[src/rtl/btb_predictor_pkg.sv]
// Shared types, counter encodings and the saturating-counter helper for btb_predictor.
// Build option: BPU_RAS_EN adds the return-address-stack ret bit to btb_entry_t.
package btb_predictor_pkg;

   localparam int unsigned BTB_DEF_PC  = 32;
   localparam int unsigned BTB_DEF_TAG = 26;

   localparam logic [1:0] CTR_WEAK_NT = 2'b01;
   localparam logic [1:0] CTR_WEAK_T  = 2'b10;

   // Entry layout for the default geometry (PC=32, ENTRIES=16).
   typedef struct packed {
      logic                   valid;
      logic [BTB_DEF_TAG-1:0] tag;
      logic [BTB_DEF_PC-1:0]  target;
      logic [1:0]             ctr;
`ifdef BPU_RAS_EN
      logic                   ret;
`endif
   } btb_entry_t;

   function automatic logic [1:0] ctr_sat_update(input logic [1:0] ctr, input logic taken);
      logic [1:0] res;
      if (taken) begin
         res = (ctr == 2'b11) ? 2'b11 : ctr + 2'b01;
      end else begin
         res = (ctr == 2'b00) ? 2'b00 : ctr - 2'b01;
      end
      return res;
   endfunction

endpackage

[src/rtl/btb_predictor_ras_stack.sv]
// Circular return-address stack; overflow overwrites the oldest entry, pop on empty is ignored.
// Instantiated by btb_predictor only when BPU_RAS_EN is defined.
module ras_stack #(
   parameter int unsigned PC        = 32,
   parameter int unsigned RAS_DEPTH = 4
) (
   input  logic          clk_in,
   input  logic          rst_in,
   input  logic          push_in,
   input  logic          pop_in,
   input  logic [PC-1:0] push_data_in,
   output logic [PC-1:0] top_out,
   output logic          empty_out
);

   localparam int unsigned PtrW = (RAS_DEPTH > 1) ? $clog2(RAS_DEPTH) : 1;
   localparam int unsigned CntW = $clog2(RAS_DEPTH + 1);

   logic [PC-1:0]   mem_q [RAS_DEPTH];
   logic [PtrW-1:0] ptr_q, ptr_d;
   logic [CntW-1:0] cnt_q, cnt_d;
   logic [PtrW-1:0] top_idx;

   always_comb begin
      ptr_d = ptr_q;
      cnt_d = cnt_q;
      if (push_in) begin
         ptr_d = ptr_q + PtrW'(1);
         if (cnt_q != CntW'(RAS_DEPTH)) begin
            cnt_d = cnt_q + CntW'(1);
         end
      end else if (pop_in && (cnt_q != '0)) begin
         ptr_d = ptr_q - PtrW'(1);
         cnt_d = cnt_q - CntW'(1);
      end
   end

   // ptr_q names the next free slot, so the top sits one below it.
   assign top_idx   = ptr_q - PtrW'(1);
   assign top_out   = mem_q[top_idx];
   assign empty_out = (cnt_q == '0);

   always_ff @(posedge clk_in or posedge rst_in) begin
      if (rst_in) begin
         ptr_q <= '0;
         cnt_q <= '0;
         for (int i = 0; i < RAS_DEPTH; i++) begin
            mem_q[i] <= '0;
         end
      end else begin
         ptr_q <= ptr_d;
         cnt_q <= cnt_d;
         if (push_in) begin
            mem_q[ptr_q] <= push_data_in;
         end
      end
   end

endmodule

[src/rtl/btb_predictor.sv]
// Direct-mapped BTB with 2-bit counters: same-cycle fetch prediction, EX/MEM training, restore PC.
// Build option: BPU_RAS_EN adds a return-address stack that overrides targets of predicted returns.
module btb_predictor
   import btb_predictor_pkg::*;
#(
   parameter int unsigned PC        = 32,
   parameter int unsigned ENTRIES   = 16,
   parameter int unsigned TAG       = PC - 2 - $clog2(ENTRIES),
   parameter int unsigned RAS_DEPTH = 4
) (
   input  logic          clk_in,
   input  logic          rst_in,
   input  logic [PC-1:0] fetch_pc_in,
   output logic          fetch_prediction_out,
   output logic [PC-1:0] pc_prediction_out,
   input  logic          update_valid_in,
   input  logic [PC-1:0] update_pc_in,
   input  logic          update_taken_in,
   input  logic [PC-1:0] update_target_in,
   input  logic          update_is_call_in,
   input  logic          update_is_ret_in,
   output logic [1:0]    update_confidence_out,
   output logic [PC-1:0] pc_restore_out,
   output logic          mispredict_out
);

   localparam int unsigned   IDX       = $clog2(ENTRIES);
   localparam logic [PC-1:0] InstBytes = PC'(4);

   logic [ENTRIES-1:0] valid_q;
   logic [TAG-1:0]     tag_q    [ENTRIES];
   logic [PC-1:0]      target_q [ENTRIES];
   logic [1:0]         ctr_q    [ENTRIES];

   logic [IDX-1:0] f_idx, u_idx;
   logic           f_hit, u_hit;
   logic           f_taken, u_pred_taken;
   logic [PC-1:0]  f_target, u_pred_target;
   logic           wr_en;
   logic [1:0]     ctr_d;

`ifdef BPU_RAS_EN
   logic [ENTRIES-1:0] ret_q;
   logic [PC-1:0]      ras_top;
   logic               ras_empty;
   logic               ras_push, ras_pop;

   assign ras_push = update_valid_in & update_is_call_in;
   assign ras_pop  = update_valid_in & update_is_ret_in & ~update_is_call_in;

   ras_stack #(
      .PC        (PC),
      .RAS_DEPTH (RAS_DEPTH)
   ) u_ras_stack (
      .clk_in       (clk_in),
      .rst_in       (rst_in),
      .push_in      (ras_push),
      .pop_in       (ras_pop),
      .push_data_in (update_pc_in + InstBytes),
      .top_out      (ras_top),
      .empty_out    (ras_empty)
   );
`else
   localparam int unsigned unused_ras_depth = RAS_DEPTH;
   logic unused_ras_flags;
   assign unused_ras_flags = update_is_call_in ^ update_is_ret_in;
`endif

   always_comb begin
      f_idx         = fetch_pc_in[IDX+1:2];
      u_idx         = update_pc_in[IDX+1:2];
      f_hit         = valid_q[f_idx] && (tag_q[f_idx] == fetch_pc_in[PC-1:IDX+2]);
      u_hit         = valid_q[u_idx] && (tag_q[u_idx] == update_pc_in[PC-1:IDX+2]);
      f_taken       = f_hit && ctr_q[f_idx][1];
      u_pred_taken  = u_hit && ctr_q[u_idx][1];
      f_target      = target_q[f_idx];
      u_pred_target = target_q[u_idx];
`ifdef BPU_RAS_EN
      if (ret_q[f_idx] && !ras_empty) begin
         f_target = ras_top;
      end
      if (ret_q[u_idx] && !ras_empty) begin
         u_pred_target = ras_top;
      end
`endif
   end

   assign fetch_prediction_out  = f_taken;
   assign pc_prediction_out     = f_taken ? f_target : fetch_pc_in + InstBytes;
   assign update_confidence_out = u_hit ? ctr_q[u_idx] : 2'b00;
   assign pc_restore_out        = update_taken_in ? update_target_in : update_pc_in + InstBytes;
   assign mispredict_out        = update_valid_in &
                                  ((u_pred_taken != update_taken_in) |
                                   (u_pred_taken & update_taken_in &
                                    (u_pred_target != update_target_in)));

   // A miss writes only when taken (allocation); a hit always trains.
   always_comb begin
      wr_en = update_valid_in && (u_hit || update_taken_in);
      ctr_d = u_hit ? ctr_sat_update(ctr_q[u_idx], update_taken_in) : CTR_WEAK_T;
   end

   always_ff @(posedge clk_in or posedge rst_in) begin
      if (rst_in) begin
         valid_q <= '0;
`ifdef BPU_RAS_EN
         ret_q   <= '0;
`endif
         for (int i = 0; i < ENTRIES; i++) begin
            tag_q[i]    <= '0;
            target_q[i] <= '0;
            ctr_q[i]    <= CTR_WEAK_NT;
         end
      end else if (wr_en) begin
         valid_q[u_idx] <= 1'b1;
         tag_q[u_idx]   <= update_pc_in[PC-1:IDX+2];
         ctr_q[u_idx]   <= ctr_d;
         if (update_taken_in) begin
            target_q[u_idx] <= update_target_in;
         end
`ifdef BPU_RAS_EN
         ret_q[u_idx] <= update_is_ret_in;
`endif
      end
   end

endmodule

[config.mk]
export PLATFORM = ihp-sg13g2
export DESIGN_NAME = btb_predictor
export DESIGN_NICKNAME = d
export VERILOG_FILES = /design/src/rtl/btb_predictor_pkg.sv /design/src/rtl/btb_predictor_ras_stack.sv /design/src/rtl/btb_predictor.sv
export SDC_FILE = /design/constraint.sdc
export NUM_CORES = 2
export LEC_CHECK = 0
export BUFFER_PORTS_ARGS = -buffer_cell sg13g2_buf_2
export CORE_AREA = 22 22 555 558
export CTS_CLUSTER_DIAMETER = 50
export DETAILED_ROUTE_END_ITERATION = 16
export DIE_AREA = 0 0 577 580
export GPL_TIMING_DRIVEN = 0
export PLACE_DENSITY = 0.6
export SLEW_MARGIN = 20
export SYNTH_ARGS = -nofsm -noshare
export SYNTH_HDL_FRONTEND = slang
export SYNTH_SLANG_ARGS = --single-unit
[constraint.sdc]
create_clock -name clk_in -period 18.9 [get_ports clk_in]
set_input_delay 0.945 -clock clk_in [delete_from_list [all_inputs] [get_ports clk_in]]
set_output_delay 0.945 -clock clk_in [all_outputs]
set_load 0.05 [all_outputs]
Yosys cells after proc, flatten, opt, wreduce, memory -nomap -nowiden --
Index checks and enable logic that the tools add are counted.
Operators by class: $lt $le $gt $ge 6, bitwise logic cells 7, mux-type cells 40, add/subtract/negate cells 4, reduce and logical (&&, ||, !) cells 10, eq/ne operators 5
Operator list (count):
- 512-bit bitwise mux | 1
- 416-bit bitwise mux | 1
- 32-bit binary-select mux with 4-bit select | 2
- 32-bit 2-to-1 mux | 7
- 26-bit binary-select mux with 4-bit select | 2
- 26-bit 2-to-1 mux | 5
- 32-bit demux with 4-bit select | 1
- 26-bit demux with 4-bit select | 1
- 32-bit by 3-bit adder with 32-bit output, second input constant | 2
- 26-bit equality test | 2
- 32-bit bitwise mux | 1
- 32-bit inequality test | 1
- 2-bit 2-to-1 mux | 10
- 2-bit binary-select mux with 4-bit select | 2
- 16-bit bitwise OR | 1
- 5-bit >= comparator, second input constant | 2
- 4-bit by 5-bit less-than comparator with 1-bit output, second input constant | 2
- 4-bit NOT with 5-bit output | 2
- 1-bit binary-select mux with 4-bit select | 2
- 2-bit demux with 4-bit select | 1
- 1-bit logical AND | 7
- 5-bit by 1-bit less-than comparator with 1-bit output, second input constant | 1
- 1-bit demux with 4-bit select | 1
- 4-bit by 1-bit >= comparator with 1-bit output, second input constant | 1
- 10 further kinds | 14
Storage, ports and cells: flip-flop bits (word level) 976, word-level logic and storage cells 121

Logic depth before layout (Yosys ltp) --
depth in word-level cells 11, gate-level depth with buffers 19, gate-level depth less buffers 10

Least setup slack after synthesis --
Ideal clock, no wire load.
path type in2out, start point input port update_pc_in[3], end point output port pc_restore_out[31], arrival time 3.045 ns, stages on the path 16, path buffers 6, setup slack 14.910 ns, cells stage by stage buf_16 buf_16 and4_1 buf_8 and4_1 buf_4 nand4_1 buf_4 nor4_2 nand4_1 buf_4 nor4_2 nand4_1 nor2_2 xnor2_1 o21ai_1
On the way: cells in the longest elaborated chain, start to end 2
RTL lines:
- start, declared | line btb_predictor.sv:17 | input logic [PC-1:0] update_pc_in,
- 32-bit by 3-bit adder with 32-bit output | line btb_predictor.sv:91 | assign pc_restore_out = update_taken_in ? update_target_in : update_pc_in + InstBytes;
- 32-bit 2-to-1 mux | line btb_predictor.sv:91
- end, declared | line btb_predictor.sv:23 | output logic [PC-1:0] pc_restore_out,
No other way between the ends.

Worst setup path in the final report --
start point input port update_pc_in[2], end point output port mispredict_out
On the way: cells in the longest elaborated chain, start to end 11, elaborated cells on any way between the ends 21, classes of those cells 3 x eq/ne; 11 x mux; 5 x bitwise; 2 x reduce/logical
RTL lines:
- 4-bit NOT with 5-bit output (implied by the code) | line btb_predictor.sv:73, btb_predictor.sv:75, btb_predictor.sv:77
- 26-bit binary-select mux with 4-bit select | line btb_predictor.sv:73 | u_hit = valid_q[u_idx] && (tag_q[u_idx] == update_pc_in[PC-1:IDX+2]);
- 26-bit 2-to-1 mux (implied by the code) (2 in series) | line btb_predictor.sv:73
- 26-bit equality test | line btb_predictor.sv:73
- 1-bit logical AND | line btb_predictor.sv:73
- 1-bit logical AND | line btb_predictor.sv:75 | u_pred_taken = u_hit && ctr_q[u_idx][1];
- 1-bit AND (2 in series) | line btb_predictor.sv:94 | (u_pred_taken & update_taken_in &
- 1-bit bitwise OR * | line btb_predictor.sv:93 | ((u_pred_taken != update_taken_in) |
- 1-bit AND * | line btb_predictor.sv:92 | assign mispredict_out = update_valid_in &
- end, declared | line btb_predictor.sv:24 | output logic mispredict_out
Every way passes the cells marked *; elsewhere a longest branch is shown, timed or not. The select of a mux whose other input is x is not followed.

==> impl_metrics.csv <==
group,metric,value,unit
floorplan,num_rows,141,
synth,synth-xor-area-share,1.69,%
global_routing,track_usage,13.8,%
setup_path,rrSetupSlack,15360,ps
clock_tree,cts_hold_buf,0,
clock_tree,cts.clk_slew.worst_paths,20,ps
route,drt-initial-drc-count,5237,
setup_path,crit_path_top_delay_cell,"buf_1",
setup_path,critical_path_arrival,7640,ps
synth,yosysTopAreaCell,"dfrbpq_1",
place,placed_cells,4871,
synth,synth_compound_area_share,4.07,%
clock_tree,cts_resized,0,
synth,ys.flop_type,"dfrbpq_1",
route,num_vias,45000,
global_routing,antenna_found_initial,7,
setup_path,critPathMaxStageDelay,530,ps
setup_path,crit_chain,"buf_8 -> buf_1 -> buf_16 -> buf_1 -> buf_8 -> buf_1 -> buf_8 -> buf_1 -> buf_4 -> buf_1 -> buf_4 -> buf_1 -> buf_2 -> buf_1 -> mux4_1 -> mux4_1 -> xnor2_1 -> nand4_1 -> nor4_1 -> or3_1 -> a21oi_1 -> buf_2",
route,wirelength,371,mm
place,hpwl,296,mm
finish,final_nets,5176,
finish,area_growth,15.5,%
floorplan,n_tap_cell,0,
synth,synthSimpleGateAreaFrac,5.48,%
floorplan,die_area,335000,sq um
route,routed_via_density,8.71,
finish,final_cells,5172,
setup_path,crit_fanout,8,
clock_tree,clockBufferDepth,4,
floorplan,start_util,35.7,%
finish,stdcell_area,117000,sq um
hold_path,hp-class,"register to register",
synth,synth_comb_area_leader,"multiplexers",
synth,synth_nets,4314,
clock_tree,insertion_delay,430,ps
floorplan,placeableCoreArea,284000,sq um
clock_tree,clock-root-buffer,"buf_16",
finish,fill_cells,16300,
global_routing,grt_first_pass_wirelength,480,mm
synth,synth.distinct_cells,35,
setup_path,rr_startpoint,"tag_q[242]",
floorplan,die_w,577,microns
place,portBuffers,94,
synth,synth_warnings,1,
setup_path,ff2ff_path_depth,18,
finish,drive_gt1_share,12.5,%
synth,seq_area_frac_synth,47.1,%
hold_path,holdCritStartpoint,"ctr_q[20]",
global_routing,grt_max_degree,17,
sta,fin_crit_sh,45.4,%
clock_tree,cts_tree,"built",
clock_tree,cts_max_level,5,
setup_path,r2r-end,"tag_q[260]",
run,cap_viol_max_count,0,
setup_path,critPathCaptureType,"output port",
power,power_density,60.4,nW/um^2
sta,layout_min_cycle_time,8590,ps
route,wl_per_cell,71.8,microns
synth,postSynthAreaPerCell,24.1,sq um
sta,hold_viol_final,0,
global_routing,first_global_vias,43100,
route,dr.pass1.iters,5,
route,ant_nets,0,
synth,ys_top_cells_by_area,"dfrbpq_1 (47%), mux4_1 (18%), mux2_1 (18%)",
floorplan,io_pins,170,
synth,yosysMostFrequentCell,"mux2_1",
synth,netlist_area,102000,sq um
route,remaining_drc_errors,0,
power,power_leakage,11.4,uW
synth,synthTopCellsByCount,"mux2_1 (987), dfrbpq_1 (976), mux4_1 (484)",
sta,maxSlewViolCount,0,
sta,finalSetupViolCount,0,
synth,syn_inst,4212,
hold_path,whs_path_depth,2,
synth,yosys.area.top_type_share,47.1,%
hold_path,hold_end,"ctr_q[20]",
setup_path,critPathRequiredTime,17950,ps
synth,muxShareOfSynthArea,35.8,%
sta,fmax,116,MHz
place,placed_area,106000,sq um
setup_path,critPathKind,"input pin to output port",
floorplan,die_h,580,microns
place,place_congestion,0.550,
status,violations,"fanout limit",
sta,drv_fanout,1,
sta,tightestPinTransition,1010,ps
synth,ys_seq_elements,976,
power,vdd_drop_max,1.03,mV
setup_path,critPathLaunchType,"input pin",
status,run_status,"finished with violations",
clock_tree,numClockSinks,976,
sta,rsz0062_at_grt,"false",
global_routing,overflow,0,
clock_tree,cts_setup_buffers,0,
sta,slew_headroom,59.6,%
sta,finalClockSkew,16.6,ps
clock_tree,cts_buffers,201,
setup_path,crit_top_cell,"buf_1",
## registers in the layout (all words and copies together), names as in the netlist
name      cells
ctr_q        32
target_q    512
valid_q      16
tag_q       416
## critical path: cells and delay by family
| kind | cells | cell delay, ps |
|---|---|---|
| and+or+nand+nor | 3 | 850 |
| xor gates and xnor gates | 1 | 230 |
| AOI/OAI and AO/OA | 1 | 190 |
| muxes | 2 | 540 |
| buffers and inverters | 15 | 4840 |
## layout make-up
type | count | area, sq um | area share (%)
inverter | 91 | 495 | 0.422
clock inverter | 62 | 437 | 0.373
antenna | 1 | 5.44 | 0.00464
sequential | 976 | 47800 | 40.8
timing repair buffer | 659 | 4950 | 4.22
buffer | 490 | 5450 | 4.65
multi-input combinational | 2655 | 47800 | 40.7
clock buffer | 238 | 10300 | 8.82
## worst max path at each step
stage	from	to	slack [ps]	cells after the start
floorplan	rst_in	ctr_q[0]	1410	1
global placement	rst_in	target_q[345]	-6910	2
detailed placement	update_pc_in[2]	mispredict_out	10390	22
CTS	update_pc_in[2]	mispredict_out	10390	22
global route	update_pc_in[2]	mispredict_out	10140	22
finish	update_pc_in[2]	mispredict_out	10310	22
## per-layer routing
metal	share of wire [%]	vias up	GRT usage (%)	routed length, microns
Metal4	11	168	2.92	40600
Metal5	0.93	-	0.308	3470
Metal1	-	18800	-	-
Metal2	46	23100	32.4	170000
Metal3	42	2977	21.1	157000
## power by group
| group | switching (uW) | internal [uW] | total, uW |
|---|---|---|---|
| logic | 488 | 520 | 1010 |
| registers | 201 | 3290 | 3490 |
| clock network | 805 | 1770 | 2580 |
| total | 1490 | 5580 | 7080 |
## layout by cell type (no fill, tap or decap), drive strengths merged
master     synthesis  layout
mux2             987     987
and4               9       9
nand3b             2       2
buf              490    1387
a21o               2       2
or4                2       2
mux4             484     484
nor2b             19      19
o21ai            261     261
nand2b           124     124
dfrbpq           976     976
and3               3       3
xnor2             97      97
nand4             38      38
or2               10      10
nor2             152     152
nand3             46      46
a221oi            31      31
nor4              25      25
or3                2       2
antennanp          0       1
a22oi             76      76
and2              20      20
nor3              30      30
a21oi             50      50
nand2            164     164
xor2              21      21
inv               91     153
## kinds of logic after synthesis
group | Yosys count
flip-flops | 976
XOR/XNOR | 118
AND/OR/NAND/NOR | 646
buffers and inverters | 581
AO/OA/AOI/OAI | 420
multiplexers | 1471
## metrics by stage
stage	utilization [%]	setup TNS [ps]	power, uW	setup WS [ps]	hold slack, ps
2_1_floorplan	-	0	4300	1410	263
3_3_place_gp	36.0	-5589540	4700	-6910	276
3_5_place_dp	37.5	0	4480	10390	279
4_1_cts	41.3	0	7010	10390	286
5_1_grt	41.3	0	7190	10140	298
6_report	41.3	0	7080	10310	288
(Power assumes the default switching activity.)
